==> src/rtl/lsu_apb_master.sv <==
`default_nettype none
// ============================================================================
// Module  : lsu_apb_master
// Purpose : APB initiator for the LSU. Turns one outstanding load/store
//           request into an APB setup/access transfer with byte strobes,
//           lane-replicated write data and an access-phase timeout.
// Revision: 1.0 - initial release
// ============================================================================
module lsu_apb_master #(
  parameter int ADDR_W  = 32,
  parameter int TIMEOUT = 16
) (
  input  logic              clk_i,
  input  logic              rst_ni,
  input  logic              req_valid_i,
  output logic              req_ready_o,
  input  logic              req_we_i,
  input  logic [ADDR_W-1:0] req_addr_i,
  input  logic [31:0]       req_wdata_i,
  input  logic [2:0]        req_funct3_i,
  output logic              rsp_valid_o,
  output logic [31:0]       rsp_rdata_o,
  output logic              rsp_err_o,
  output logic              psel_o,
  output logic              penable_o,
  output logic              pwrite_o,
  output logic [ADDR_W-1:0] paddr_o,
  output logic [31:0]       pwdata_o,
  output logic [3:0]        pstrb_o,
  output logic [2:0]        pfunct_code_o,
  input  logic [31:0]       prdata_i,
  input  logic              pready_i,
  input  logic              pslverr_i
);

  typedef enum logic [1:0] {
    ST_IDLE   = 2'd0,
    ST_SETUP  = 2'd1,
    ST_ACCESS = 2'd2
  } state_e;

  localparam logic [7:0] TIMEOUT_C = 8'(TIMEOUT);

  state_e             state_q, state_d;
  logic [7:0]         cnt_q, cnt_d;
  logic               pwrite_q, pwrite_d;
  logic [ADDR_W-1:0]  paddr_q, paddr_d;
  logic [31:0]        pwdata_q, pwdata_d;
  logic [3:0]         pstrb_q, pstrb_d;
  logic [2:0]         pfunct_q, pfunct_d;
  logic               rsp_valid_q, rsp_valid_d;
  logic               rsp_err_q, rsp_err_d;
  logic [31:0]        rsp_rdata_q, rsp_rdata_d;

  logic               req_ok;
  logic               f3_legal;
  logic               misaligned;
  logic [3:0]         strb_new;
  logic [31:0]        wdata_new;
  logic [7:0]         cnt_inc;

  // Decode the incoming request: legality, alignment, strobes and lane data.
  // funct3[1:0] alone selects the access size once illegal codes are excluded.
  always_comb begin
    f3_legal   = 1'b0;
    misaligned = 1'b0;
    strb_new   = 4'h0;
    wdata_new  = req_wdata_i;
    unique case (req_funct3_i)
      3'b000, 3'b001, 3'b010, 3'b100, 3'b101: f3_legal = 1'b1;
      default:                                f3_legal = 1'b0;
    endcase
    unique case (req_funct3_i[1:0])
      2'b00: begin
        strb_new  = 4'b0001 << req_addr_i[1:0];
        wdata_new = {4{req_wdata_i[7:0]}};
      end
      2'b01: begin
        misaligned = req_addr_i[0];
        strb_new   = 4'b0011 << req_addr_i[1:0];
        wdata_new  = {2{req_wdata_i[15:0]}};
      end
      default: begin
        misaligned = |req_addr_i[1:0];
        strb_new   = 4'hF;
        wdata_new  = req_wdata_i;
      end
    endcase
    if (!req_we_i) begin
      strb_new = 4'h0;
    end
    req_ok = f3_legal && !misaligned;
  end

  assign cnt_inc = cnt_q + 8'd1;

  // Next-state and next-register logic for the transfer FSM.
  always_comb begin
    state_d     = state_q;
    cnt_d       = cnt_q;
    pwrite_d    = pwrite_q;
    paddr_d     = paddr_q;
    pwdata_d    = pwdata_q;
    pstrb_d     = pstrb_q;
    pfunct_d    = pfunct_q;
    rsp_valid_d = 1'b0;
    rsp_err_d   = rsp_err_q;
    rsp_rdata_d = rsp_rdata_q;
    unique case (state_q)
      ST_IDLE: begin
        if (req_valid_i) begin
          if (req_ok) begin
            state_d  = ST_SETUP;
            cnt_d    = 8'd0;
            pwrite_d = req_we_i;
            paddr_d  = req_addr_i;
            pwdata_d = wdata_new;
            pstrb_d  = strb_new;
            pfunct_d = req_funct3_i;
          end else begin
            // Rejected requests never reach the bus; answer next cycle.
            rsp_valid_d = 1'b1;
            rsp_err_d   = 1'b1;
            rsp_rdata_d = 32'h0;
          end
        end
      end
      ST_SETUP: begin
        state_d = ST_ACCESS;
      end
      ST_ACCESS: begin
        // Ready is checked first so it wins over a simultaneous timeout.
        if (pready_i) begin
          state_d     = ST_IDLE;
          rsp_valid_d = 1'b1;
          rsp_err_d   = pslverr_i;
          rsp_rdata_d = (pwrite_q || pslverr_i) ? 32'h0 : prdata_i;
        end else if (cnt_inc == TIMEOUT_C) begin
          state_d     = ST_IDLE;
          rsp_valid_d = 1'b1;
          rsp_err_d   = 1'b1;
          rsp_rdata_d = 32'h0;
        end else begin
          cnt_d = cnt_inc;
        end
      end
      default: begin
        state_d = ST_IDLE;
      end
    endcase
  end

  // State and datapath registers with asynchronous active-low reset.
  always_ff @(posedge clk_i or negedge rst_ni) begin
    if (!rst_ni) begin
      state_q     <= ST_IDLE;
      cnt_q       <= 8'd0;
      pwrite_q    <= 1'b0;
      paddr_q     <= '0;
      pwdata_q    <= 32'h0;
      pstrb_q     <= 4'h0;
      pfunct_q    <= 3'b000;
      rsp_valid_q <= 1'b0;
      rsp_err_q   <= 1'b0;
      rsp_rdata_q <= 32'h0;
    end else begin
      state_q     <= state_d;
      cnt_q       <= cnt_d;
      pwrite_q    <= pwrite_d;
      paddr_q     <= paddr_d;
      pwdata_q    <= pwdata_d;
      pstrb_q     <= pstrb_d;
      pfunct_q    <= pfunct_d;
      rsp_valid_q <= rsp_valid_d;
      rsp_err_q   <= rsp_err_d;
      rsp_rdata_q <= rsp_rdata_d;
    end
  end

  assign req_ready_o   = (state_q == ST_IDLE);
  assign psel_o        = (state_q == ST_SETUP) || (state_q == ST_ACCESS);
  assign penable_o     = (state_q == ST_ACCESS);
  assign pwrite_o      = pwrite_q;
  assign paddr_o       = paddr_q;
  assign pwdata_o      = pwdata_q;
  assign pstrb_o       = pstrb_q;
  assign pfunct_code_o = pfunct_q;
  assign rsp_valid_o   = rsp_valid_q;
  assign rsp_err_o     = rsp_err_q;
  assign rsp_rdata_o   = rsp_rdata_q;

endmodule
`default_nettype wire

==> config.mk <==
export PLATFORM = asap7
export DESIGN_NAME = lsu_apb_master
export DESIGN_NICKNAME = d
export VERILOG_FILES = /design/src/rtl/lsu_apb_master.sv
export SDC_FILE = /design/constraint.sdc
export NUM_CORES = 1
export LEC_CHECK = 0
export BUFFER_PORTS_ARGS = -buffer_cell BUFx2_ASAP7_75t_R
export CORE_MARGIN = 1
export CORE_UTILIZATION = 47
export CORNER = BC
export CTS_CLUSTER_DIAMETER = 40
export DETAILED_ROUTE_END_ITERATION = 6
export PLACE_DENSITY = 0.79
export REMOVE_ABC_BUFFERS = 1
export SLEW_MARGIN = 10
export SYNTH_ARGS = -nofsm -noshare
export SYNTH_HDL_FRONTEND = slang
export SYNTH_SLANG_ARGS = --single-unit
==> constraint.sdc <==
# times in ps, capacitances in fF
create_clock -name clk_i -period 215 [get_ports clk_i]
set_input_delay 10.75 -clock clk_i [delete_from_list [all_inputs] [get_ports clk_i]]
set_output_delay 10.75 -clock clk_i [all_outputs]
set_load 10 [all_outputs]
==> results of run 1 <==
through the flow:
stage | util [%] | power, mW | setup WS, ps | instances
finish | 79.7 | 3.53 | -1.21 | 1303
detailed placement | 62.6 | 2.35 | 6.78 | 967
global placement | 62.6 | 2.34 | 9.40 | 967
global route | 79.7 | 3.61 | -5.76 | 1303
floorplan | - | 1.99 | -283 | 638
CTS | 74.8 | 3.43 | 2.74 | 1198
what timing repair did:
item                                   in CTS  in global routing
hold buffers                              200                 98
resized for setup                           0                 14
endpoints found under the hold margin     154                 63
setup buffers                               0                  3
setup endpoints to repair                   0                 56
per-layer routing:
layer	part of all wire, %	vias up	GRT usage, %	wire, um
M1	-	2967	-	-
M2	30	4281	25.1	772
M3	51	819	25.6	1330
M4	14	149	5.25	359
M5	5.7	2	4.80	148
M6	0	0	0	0
M7	0	-	0	0
placed cells by master, fill, tap and decap left out, types with 4 or more instances in the layout:
| cell | instances |
|---|---|
| BUFx12_ASAP7_75t_R | 4 |
| BUFx8_ASAP7_75t_R | 4 |
| OR3x1_ASAP7_75t_R | 4 |
| AND3x1_ASAP7_75t_R | 6 |
| DFFASRHQNx1_ASAP7_75t_R | 116 |
| OA211x2_ASAP7_75t_R | 29 |
| TIEHIx1_ASAP7_75t_R | 116 |
| BUFx2_ASAP7_75t_R | 512 |
| BUFx3_ASAP7_75t_R | 17 |
| AO32x1_ASAP7_75t_R | 34 |
| AOI21x1_ASAP7_75t_R | 26 |
| NAND2x1_ASAP7_75t_R | 42 |
| INVx1_ASAP7_75t_R | 133 |
| BUFx10_ASAP7_75t_R | 16 |
| AND2x2_ASAP7_75t_R | 47 |
| AO21x1_ASAP7_75t_R | 55 |
| OA21x2_ASAP7_75t_R | 13 |
| BUFx6f_ASAP7_75t_R | 11 |
tightest hold or removal path: stages:
cell	delay, ps
BUFx2_ASAP7_75t_R	10
BUFx2_ASAP7_75t_R	12
BUFx2_ASAP7_75t_R	12
NAND2x1_ASAP7_75t_R	6
OA211x2_ASAP7_75t_R	17
AOI21x1_ASAP7_75t_R	6
kinds of logic (layout without fill, tap and decap cells):
logic type      after synthesis  count (layout)  share of synthesized area, %
xor+xnor                      1               1                         0.201
compound gates              163             163                          21.8
buf+inv                     168             705                          10.7
other cells                   1             116                        0.0547
flops                       116             116                          55.0
simple gates                108             108                          12.2
how the worst max path moves through the flow:
stage	start	to	slack (ps)	cells after the start
after floorplan	state_q[0]	pwdata_o[10]	-283	6
after global placement	cnt_q[3]	rsp_rdata_o[20]	9	6
after detailed placement	cnt_q[3]	rsp_rdata_o[27]	7	6
after CTS	cnt_q[3]	rsp_rdata_o[27]	3	6
after global routing	cnt_q[3]	rsp_rdata_o[18]	-6	6
final	state_q[1]	pwdata_o[18]	-1	7
registers in the layout (all words and copies together), names as in the netlist, 2 cells and up:
signal,cells
state_q,2
cnt_q,8
rsp_rdata_o,32
paddr_o,32
pwdata_o,32
pstrb_o,4
pfunct_code_o,3
power groups by stage:
stage / Clock (mW) / Combinational (mW) / Sequential, mW
2_1_floorplan: 0 / 0.993 / 0.996
3_3_place_gp: 0 / 1.36 / 0.987
3_5_place_dp: 0 / 1.36 / 0.989
4_1_cts: 1.01 / 1.44 / 0.977
5_1_grt: 1.05 / 1.57 / 0.990
6_report: 1.01 / 1.53 / 0.983
cells in the mapped netlist:
cell / n
INVx1_ASAP7_75t_R: 133
INVx2_ASAP7_75t_R: 1
OR3x2_ASAP7_75t_R: 1
BUFx3_ASAP7_75t_R: 1
TIEHIx1_ASAP7_75t_R: 1
OR2x2_ASAP7_75t_R: 1
AO21x1_ASAP7_75t_R: 55
NAND2x1_ASAP7_75t_R: 42
XOR2x2_ASAP7_75t_R: 1
OR4x1_ASAP7_75t_R: 1
OR5x1_ASAP7_75t_R: 1
OA21x2_ASAP7_75t_R: 13
AND4x1_ASAP7_75t_R: 1
OA31x2_ASAP7_75t_R: 1
AND5x1_ASAP7_75t_R: 1
AND2x2_ASAP7_75t_R: 47
OA211x2_ASAP7_75t_R: 29
BUFx2_ASAP7_75t_R: 30
OR3x1_ASAP7_75t_R: 4
AO32x1_ASAP7_75t_R: 34
DFFASRHQNx1_ASAP7_75t_R: 116
BUFx6f_ASAP7_75t_R: 3
AND3x1_ASAP7_75t_R: 6
NOR3x1_ASAP7_75t_R: 1
OR4x2_ASAP7_75t_R: 1
AOI21x1_ASAP7_75t_R: 26
OAI21x1_ASAP7_75t_R: 2
NAND3x1_ASAP7_75t_R: 1
AO221x1_ASAP7_75t_R: 3
area by class of cell:
| cell class | count | area, um2 | share of cell area (%) |
|---|---|---|---|
| clock inverters | 5 | 0.408 | 0.312 |
| flip-flops and latches | 116 | 44.0 | 33.6 |
| multi-input cells | 272 | 27.4 | 20.9 |
| repair buffers | 540 | 40.5 | 30.9 |
| tie cells | 116 | 5.07 | 3.87 |
| clock buffers | 26 | 5.07 | 3.87 |
| well taps | 94 | 2.74 | 2.09 |
| inverters | 134 | 5.88 | 4.48 |
==> flow_summary.rst, run 1 <==
.. list-table::
   :header-rows: 1

   * - Metric
     - Value
   * - Result of the run
     - finished with violations
   * - Failing checks
     - negative setup slack
   * - Worst path arrival time
     - roughly 260 ps
   * - Worst hold path type
     - input port to flop
   * - Data required time at the worst endpoint
     - 259 ps
   * - Area added between synthesis and finish
     - 64.0%
   * - Clock tree from TritonCTS
     - done
   * - Clock transition time at the flip-flop clock pins of the worst setup and hold paths
     - 11 ps
   * - Warnings, synthesis
     - 1
   * - Number of buffers and inverters on the critical path
     - 2
   * - Die area
     - 226 um2
   * - Crit-path max cell delay
     - approximately 48 ps
   * - Net switching fraction of the power
     - 41.8%
   * - Overall Global Routing Usage
     - between 10 and 15%
   * - Post-placement cell area
     - 103 um2
   * - Sequential power share
     - 27.9%
   * - Final period utilization
     - 101%
   * - Filler Cell Count
     - 625
   * - Number of setup violations in the final report
     - 6
   * - Peak VDD IR
     - 8.18 mV
   * - Max-capacitance violation count
     - 0
   * - R2R cell count
     - 7
   * - Pins over their slew limit
     - 0
   * - Number of global-route vias before repair
     - ~7,200
   * - WHS
     - 1.93 ps
   * - Actual slew at the worst max-slew pin
     - 107 ps
   * - Hold Path End
     - pwdata_o[24]
   * - Critical Path Slowest Stage Cell
     - DFFASRHQNx1_ASAP7_75t_R
   * - Wire per inst
     - 2.00 um
   * - Top cells by area in the synthesized netlist
     - DFFASRHQNx1_ASAP7_75t_R (55%), INVx1_ASAP7_75t_R (7.3%), AO21x1_ASAP7_75t_R (6.0%)
   * - Die width
     - ~15 um
   * - TritonCTS buffer count
     - 17
   * - Kind of start point of the critical path
     - flop
   * - Later-pin clock latency in the skew report
     - 60 ps
   * - Internal power contribution
     - just over 2 mW
   * - Buffers from clock root to sink, at most
     - 2
   * - Synthesized netlist cell count
     - 557
   * - R2R Path End
     - pwdata_o[18]
   * - Initial Util
     - 48.6%
   * - Number of vias after detailed routing
     - 8,218
   * - Antenna Violating Nets Remaining
     - 0
   * - Switching power summed over all nets
     - roughly 1.5 mW
   * - Count of unresolved DRC violations after routing
     - 0
   * - Kind of cell adding the most delay to the critical path
     - compound AO/OA/AOI/OAI gates
   * - Post-detailed-route via-to-cell ratio
     - 6.31
   * - Count of distinct cell types in the synthesized netlist
     - 29
   * - Shortest clock period the worst path allows after layout
     - between 200 and 250 ps
   * - # nets final
     - 1,302
   * - Post-route worst setup slack
     - -1.21 ps
   * - Number of port buffers
     - 213
   * - Crit path kind
     - flop to flop
   * - Startpoint of the lowest-slack hold path
     - req_wdata_i[24]
   * - Area of the placeable core
     - about 160 um2
   * - Sequential area share after synthesis
     - 55.0%
   * - DRC marker count from the first detailed-route iteration
     - 233
   * - Standard-cell rows
     - 47
   * - Final count of hold timing violations
     - 0
   * - Gp weighted congestion
     - 0.586
   * - Crit end category
     - flop
   * - Floorplan die height
     - roughly 15 um
   * - Synthesized flop and latch total
     - 116
   * - Sink Count
     - 116
   * - Wire length of the first global-routing pass
     - between 3000 and 4000 um
   * - Finished layout cell area
     - about 130 um2
   * - Detailed-route wire length
     - 2610 um
   * - # IOs
     - 214
   * - Summed instance area of the synthesized netlist
     - 79.9 um2
   * - Worst flop-to-flop path startpoint
     - state_q[1]
   * - Final global-route overflow total
     - 0
   * - Static Leak
     - between 60 and 70 nW
   * - Part of the power in combinational logic
     - between 40% and 50%
   * - Relative contribution of the clock network to total power
     - 28.7%
   * - Total power per unit cell area
     - 26,900 mW/mm2
   * - Synth Area per Inst
     - 0.143 um2
   * - Count of H-tree levels built during CTS
     - 4
   * - Cell chain of the critical path
     - AND2x2 > OA21x2 > NAND3x2 > INVx2 > BUFx6f > OA211x2 > AOI21x1
   * - Hold Path Cell Cnt
     - 6
   * - Pin count of the biggest net entering global routing
     - 73
   * - Sum of net half-perimeters after detailed placement
     - 1380 um
   * - Max-Slew Margin vs Limit
     - ~67%
   * - Maximum fanout along the worst path
     - 46
   * - FMAX
     - 4.63 GHz
   * - Share of post-route cells with drive strength above 1
     - between 50% and 60%
   * - Cell at the root of the clock tree
     - BUFx4_ASAP7_75t_R
   * - Clk_skew
     - 3.50 ps
   * - Ant. Diodes
     - 0
   * - Post-synthesis cell type with the largest combined area
     - DFFASRHQNx1_ASAP7_75t_R
   * - Fraction of post-synthesis cell area in the top cell type by area
     - a little under three fifths
   * - Setup repair after global routing missed its margin
     - yes
   * - Total Neg Setup Slack
     - -3.50 ps
   * - First-pass DRT Iterations
     - 5
   * - Worst setup slack for register-to-register paths
     - -1 ps
Power figures use the tool's default switching activity.
==> run 2, diff against run 1 <==
RECOVER_POWER = 100   (was default)
==> flow_summary.rst, run 2 (synthesis gave the netlist of run 1 again) <==
.. list-table::
   :header-rows: 1

   * - Metric
     - Value
   * - FMAX
     - 4.60 GHz (-0.53%)
   * - Pre-CTS WS
     - 6.78 ps (unchanged)
   * - Most common cell after layout, fill and taps aside
     - BUFx2_ASAP7_75t_R
   * - Gp weighted congestion
     - 0.586 (unchanged)
   * - Kind of cell adding the most delay to the critical path
     - compound AO/OA/AOI/OAI gates
   * - Max-capacitance violation count
     - 0 (unchanged)
   * - Max-Slew Margin vs Limit
     - 60.3% (-6.3 points)
   * - Result of the run
     - finished with violations
   * - Share of post-route cells with drive strength above 1
     - 55.1% (-0.083 points)
   * - Hold Path Cell Cnt
     - 6 (unchanged)
   * - Final period utilization
     - 101% (+0.53 points)
   * - Clock transition time at the flip-flop clock pins of the worst setup and hold paths
     - 11 ps (about the same)
   * - Overall Power
     - 3.52 mW (-0.10%)
   * - Area of the placeable core
     - 164 um2 (unchanged)
   * - Final count of hold timing violations
     - 0 (unchanged)
   * - Worst hold path type
     - input port to flop
   * - Worst flop-to-flop path startpoint
     - state_q[1]
   * - Count of unresolved DRC violations after routing
     - 0 (unchanged)
   * - Number of vias after detailed routing
     - 8,249 (+0.38%)
   * - R2R cell count
     - 7 (unchanged)
   * - Detailed-route wire length
     - 2600 um (-0.19%)
   * - Shortest clock period the worst path allows after layout
     - 217 ps (+1.15 ps)
   * - DRC marker count from the first detailed-route iteration
     - 270 (+16%)
   * - Buffers from clock root to sink, at most
     - 2 (unchanged)
   * - Sum of net half-perimeters after detailed placement
     - 1380 um (unchanged)
   * - Worst path arrival time
     - 261 ps (about the same)
   * - Number of global-route vias before repair
     - 7,209 (unchanged)
   * - M3 wire length
     - 1320 um (-0.30%)
   * - Final global-route overflow total
     - 0 (unchanged)
   * - Number of buffers and inverters on the critical path
     - 2 (unchanged)
   * - Pins over their slew limit
     - 0 (unchanged)
   * - Crit end category
     - flop
   * - M4 wire length
     - 365 um (+1.7%)
   * - # IOs
     - 214 (unchanged)
   * - Clk_skew
     - 3.62 ps (+0.113 ps)
   * - Critical Path Slowest Stage Cell
     - DFFASRHQNx1_ASAP7_75t_R
   * - Area added between synthesis and finish
     - 63.5%
   * - Most frequent cells in the layout
     - BUFx2_ASAP7_75t_R (518), INVx1_ASAP7_75t_R (133), DFFASRHQNx1_ASAP7_75t_R (116), TIEHIx1_ASAP7_75t_R (116), AO21x1_ASAP7_75t_R (55)
   * - Worst setup path start
     - state_q[1]
   * - Standard-cell rows
     - 47 (unchanged)
   * - Crit-path max cell delay
     - 48 ps (about the same)
   * - Static Leak
     - 67.2 nW (-0.61%)
   * - Setup repair after global routing missed its margin
     - yes
   * - R2R Path End
     - pwdata_o[18]
   * - Final Util
     - 79.5% (-0.22 points)
   * - Later-pin clock latency in the skew report
     - 61 ps (about the same)
   * - Data required time at the worst endpoint
     - 259 ps (about the same)
   * - Wire per inst
     - 2.00 um (-0.19%)
   * - DRT M2 WL
     - 767 um (-0.65%)
   * - Ant. Diodes
     - 0 (unchanged)
   * - WHS
     - 1.96 ps (+0.0294 ps)
   * - Post-detailed-route via-to-cell ratio
     - 6.33 (+0.38%)
   * - Maximum fanout along the worst path
     - 46 (unchanged)
   * - Floorplan die height
     - 15.0 um (unchanged)
   * - Total power per unit cell area
     - 27,000 mW/mm2 (+0.17%)
   * - Peak VDD IR
     - 8.18 mV (about the same)
   * - Initial Util
     - 48.6% (unchanged)
   * - Actual slew at the worst max-slew pin
     - 127 ps (+20.0 ps)
   * - Sink Count
     - 116 (unchanged)
   * - Number of setup violations in the final report
     - 13 (+7)
   * - Pin count of the biggest net entering global routing
     - 73 (unchanged)
   * - TritonCTS buffer count
     - 17 (unchanged)
   * - Die width
     - 15.0 um (unchanged)
   * - Depth of the critical timing path with buffers and inverters included
     - 7 (unchanged)
   * - Crit path kind
     - flop to flop
   * - Post-route worst setup slack
     - -2.36 ps (-1.15 ps)
   * - First-pass DRT Iterations
     - 4 (-1)
   * - Cell at the root of the clock tree
     - BUFx4_ASAP7_75t_R
   * - Count of H-tree levels built during CTS
     - 4 (unchanged)
   * - Number of port buffers
     - 213 (unchanged)
   * - Kind of start point of the critical path
     - flop
   * - Failing checks
     - negative setup slack
   * - Total Neg Setup Slack
     - -9.59 ps (-6.09 ps)
   * - # nets final
     - 1,302 (unchanged)
   * - Clock tree from TritonCTS
     - done
   * - Antenna Violating Nets Remaining
     - 0 (unchanged)
   * - Die area
     - 226 um2 (unchanged)
   * - Overall Global Routing Usage
     - 12.4% (unchanged)
   * - Worst setup slack for register-to-register paths
     - -2 ps (about the same)
   * - Worst setup endpoint
     - pwdata_o[18]
   * - Wire length of the first global-routing pass
     - 3580 um (unchanged)
   * - Cell chain of the critical path
     - AND2x2 > OA21x2 > NAND3x1 > INVx2 > BUFx6f > OA211x2 > AOI21x1
[run 2: changes by cell type in the layout (fill, tap and decap cells not counted)]
cell | before | now
BUFx3_ASAP7_75t_R | 17 | 14
NAND3x1_ASAP7_75t_R | 0 | 1
BUFx4f_ASAP7_75t_R | 1 | 0
BUFx2_ASAP7_75t_R | 512 | 518
BUFx6f_ASAP7_75t_R | 11 | 9
NAND3x2_ASAP7_75t_R | 1 | 0
[run 2: area by class of cell]
cell class / count / area [um2]
timing repair buffer: 540 / 40.2
clock inverter: 5 / 0.408
tap: 94 / 2.74
inverter: 134 / 5.88
sequential: 116 / 44.0
tie: 116 / 5.07
multi-input combinational: 272 / 27.3
fill: 633 / 33.8
clock buffer: 26 / 5.07
[run 2: what timing repair did]
item | in CTS | in global routing
setup buffers | 0 | 3
endpoints found under the setup margin | 0 | 56
gates resized for setup | 0 | 14
hold buffers | 200 | 98
endpoints found under the hold margin | 154 | 63
[run 2: how the worst min path moves through the flow]
stage,slack (ps),end,start
2_1_floorplan,-6,cnt_q[0],rst_ni
6_report,2,pwdata_o[24],req_wdata_i[24]
3_5_place_dp,23,pwdata_o[27],rst_ni
4_1_cts,-24,pwdata_o[22],req_wdata_i[22]
3_3_place_gp,23,pwdata_o[27],rst_ni
5_1_grt,-0.5,pwdata_o[24],req_wdata_i[24]
[run 2: report_power, final]
group,leakage (nW),switching [mW],internal [mW]
sequential,12.9,0.0914,0.892
combinational,49.2,1.03,0.494
clock,5.07,0.351,0.664
[run 2: worst min-delay path, delay by kind of cell]
kind / cells / cell delay [ps]
and+or+nand+nor: 1 / 6
AOI/OAI and AO/OA: 2 / 22
buffers and inverters: 3 / 35
[run 2: layer usage]
layer | vias up | part of all wire, % | track usage (%)
M7 | - | 0 | 0
M2 | 4291 | 29 | 25.1
M1 | 2968 | - | -
M6 | 0 | 0 | 0
M3 | 841 | 51 | 25.6
M4 | 147 | 14 | 5.25
M5 | 2 | 5.6 | 4.80
[run 2: through the flow]
step	area, um2	std cells
floorplan	82.2	638
global placement	103	967
detailed placement	103	967
CTS	123	1198
global route	131	1303
finish	131	1303
==> run 3, diff against run 2 <==
CORE_UTILIZATION = 50   (was 47)
PLACE_DENSITY = 0.8   (was 0.79)
clock period = 210 ps   (was 215 ps; I/O delays follow)
==> flow_summary.rst, run 3 (synthesis gave the netlist of run 1 again) <==
.. list-table::
   :header-rows: 1

   * - Metric
     - Value
   * - Final period utilization
     - 100% (-0.74 points)
   * - Post-placement cell area
     - 103 um2 (+0.37%)
   * - Worst setup slack for register-to-register paths
     - -0.8 ps (+2 ps)
   * - Standard-cell rows
     - 46 (-2.1%)
   * - Post-route worst setup slack
     - -0.753 ps (+1.60 ps)
   * - Number of setup violations in the final report
     - 1 (-12)
   * - Final count of hold timing violations
     - 0 (unchanged)
   * - Result of the run
     - finished with violations
   * - Sum of net half-perimeters after detailed placement
     - 1380 um (+0.31%)
   * - Total placed cells including tap cells
     - 968 (+0.10%)
   * - Area of the placeable core
     - 156 um2 (-5.0%)
   * - Post-CTS Setup Repair Bufs
     - 0 (unchanged)
   * - Clock tree from TritonCTS
     - done
   * - DRC marker count from the first detailed-route iteration
     - 212 (-21%)
   * - Pins over their slew limit
     - 0 (unchanged)
   * - Clk_skew
     - 3.75 ps (+0.131 ps)
   * - Total power per unit cell area
     - 27,000 mW/mm2 (about the same)
   * - Ant. Diodes
     - 0 (unchanged)
   * - Detailed-route wire length
     - 2660 um (+2.2%)
   * - Later-pin clock latency in the skew report
     - 61 ps (about the same)
   * - Max-Slew Margin vs Limit
     - 67.1% (+6.8 points)
   * - Cell at the root of the clock tree
     - BUFx4_ASAP7_75t_R
   * - First-pass DRT Iterations
     - 4 (unchanged)
   * - Failing checks
     - negative setup slack
   * - Count of unresolved DRC violations after routing
     - 0 (unchanged)
   * - # IOs
     - 214 (unchanged)
   * - Number of port buffers
     - 213 (unchanged)
   * - Setup repair after global routing missed its margin
     - yes
   * - Antenna Violating Nets Remaining
     - 0 (unchanged)
   * - Worst path arrival time
     - 265 ps (+4 ps)
   * - Crit path kind
     - flop to flop
   * - Final global-route overflow total
     - 0 (unchanged)
   * - Total Neg Setup Slack
     - -0.753 ps (+8.84 ps)
   * - Final Util
     - 84.0% (+4.5 points)
   * - Die width
     - 14.6 um (-2.6%)
   * - Overall Global Routing Usage
     - 12.9% (+0.48 points)
   * - Shortest clock period the worst path allows after layout
     - 211 ps (-6.60 ps)
   * - Clock transition time at the flip-flop clock pins of the worst setup and hold paths
     - 11 ps (about the same)
   * - Pre-CTS WS
     - 2.50 ps (-4.28 ps)
   * - Kind of start point of the critical path
     - flop
   * - Maximum fanout along the worst path
     - 17 (-63%)
   * - Peak VDD IR
     - 8.10 mV (-0.98%)
   * - Finished layout cell area
     - 131 um2 (+0.40%)
   * - Number of vias after detailed routing
     - 8,357 (+1.3%)
   * - Pin count of the biggest net entering global routing
     - 73 (unchanged)
   * - FMAX
     - 4.74 GHz (+3.1%)
   * - Most frequent cells in the layout
     - BUFx2_ASAP7_75t_R (531), INVx1_ASAP7_75t_R (133), DFFASRHQNx1_ASAP7_75t_R (116), TIEHIx1_ASAP7_75t_R (116), AO21x1_ASAP7_75t_R (55)
   * - Post-detailed-route via-to-cell ratio
     - 6.36 (+0.54%)
   * - Count of H-tree levels built during CTS
     - 4 (unchanged)
   * - Crit end category
     - flop
   * - Buffers from clock root to sink, at most
     - 2 (unchanged)
   * - Area added between synthesis and finish
     - 64.2%
   * - Non-Filler Instances
     - 1,313 (+0.77%)
   * - Static Leak
     - 67.5 nW (+0.49%)
   * - Wire per inst
     - 2.03 um (+1.4%)
   * - Most common cell after layout, fill and taps aside
     - BUFx2_ASAP7_75t_R
   * - Wire length of the first global-routing pass
     - 3500 um (-2.4%)
   * - Floorplan die height
     - 14.6 um (-2.6%)
   * - Data required time at the worst endpoint
     - 265 ps (+6 ps)
   * - # nets final
     - 1,313 (+0.84%)
   * - Max-capacitance violation count
     - 0 (unchanged)
   * - WHS
     - 0.437 ps (-1.52 ps)
   * - Number of global-route vias before repair
     - 7,216 (+0.097%)
   * - Die area
     - 214 um2 (-5.2%)
   * - Initial Util
     - 51.1% (+2.5 points)
   * - TritonCTS buffer count
     - 17 (unchanged)
   * - Overall Power
     - 3.54 mW (+0.49%)
   * - Sink Count
     - 116 (unchanged)
   * - Actual slew at the worst max-slew pin
     - 105 ps (-21.7 ps)
   * - Worst hold path type
     - input port to flop
   * - Gp weighted congestion
     - 0.589 (+0.53%)
   * - Share of post-route cells with drive strength above 1
     - 55.6% (+0.52 points)
==> run 3: metal layers <==
layer / global-route usage, % / routed length [um]
M5: 5.02 / 149
M6: 0 / 0
M2: 26.0 / 721
M3: 26.5 / 1390
M4: 5.77 / 392
M7: 0 / 0
==> run 3: layout make-up <==
cell class                 count  area, um2
tap                           92       2.68
fill                         592       25.1
tie                          116       5.07
sequential                   116       44.0
clock buffer                  22       4.26
clock inverter                10      0.846
timing repair buffer         551       41.0
inverter                     134       5.90
multi-input combinational    272       27.4
==> run 3: path summary, 6_finish.rpt <==
| kind | start | end | cells past startpoint |
|---|---|---|---|
| setup / recovery | cnt_q[2] | rsp_rdata_o[18] | 6 |
| hold / removal | prdata_i[23] | rsp_rdata_o[23] | 5 |
| setup reg to reg | cnt_q[2] | rsp_rdata_o[18] | 6 |
| hold reg to reg | pwdata_o[10] | pwdata_o[10] | 1 |
| max in group asynchronous | rst_ni | rsp_rdata_o[29] | 5 |
| min in group asynchronous | rst_ni | cnt_q[4] | 5 |
==> run 3: power by group <==
part | internal, mW | switching [mW]
clock network | 0.589 | 0.385
logic | 0.503 | 1.06
registers | 0.913 | 0.0935
total | 2.00 | 1.54
==> run 3: repair_timing <==
| action | in CTS | in global routing |
|---|---|---|
| hold endpoints to repair | 134 | 60 |
| gates cloned | 0 | 1 |
| pin swaps | 0 | 9 |
| hold buffers | 201 | 111 |
| endpoints found under the setup margin | 3 | 46 |
| gates resized for setup | 1 | 7 |
==> run 3: critical path: stages, from the launching register on <==
cell and delay, ps:
DFFASRHQNx1_ASAP7_75t_R 43, OR4x2_ASAP7_75t_R 35, OA31x2_ASAP7_75t_R 22, AO32x1_ASAP7_75t_R 25, OR3x2_ASAP7_75t_R 30, BUFx12f_ASAP7_75t_R 17, AO32x1_ASAP7_75t_R 26
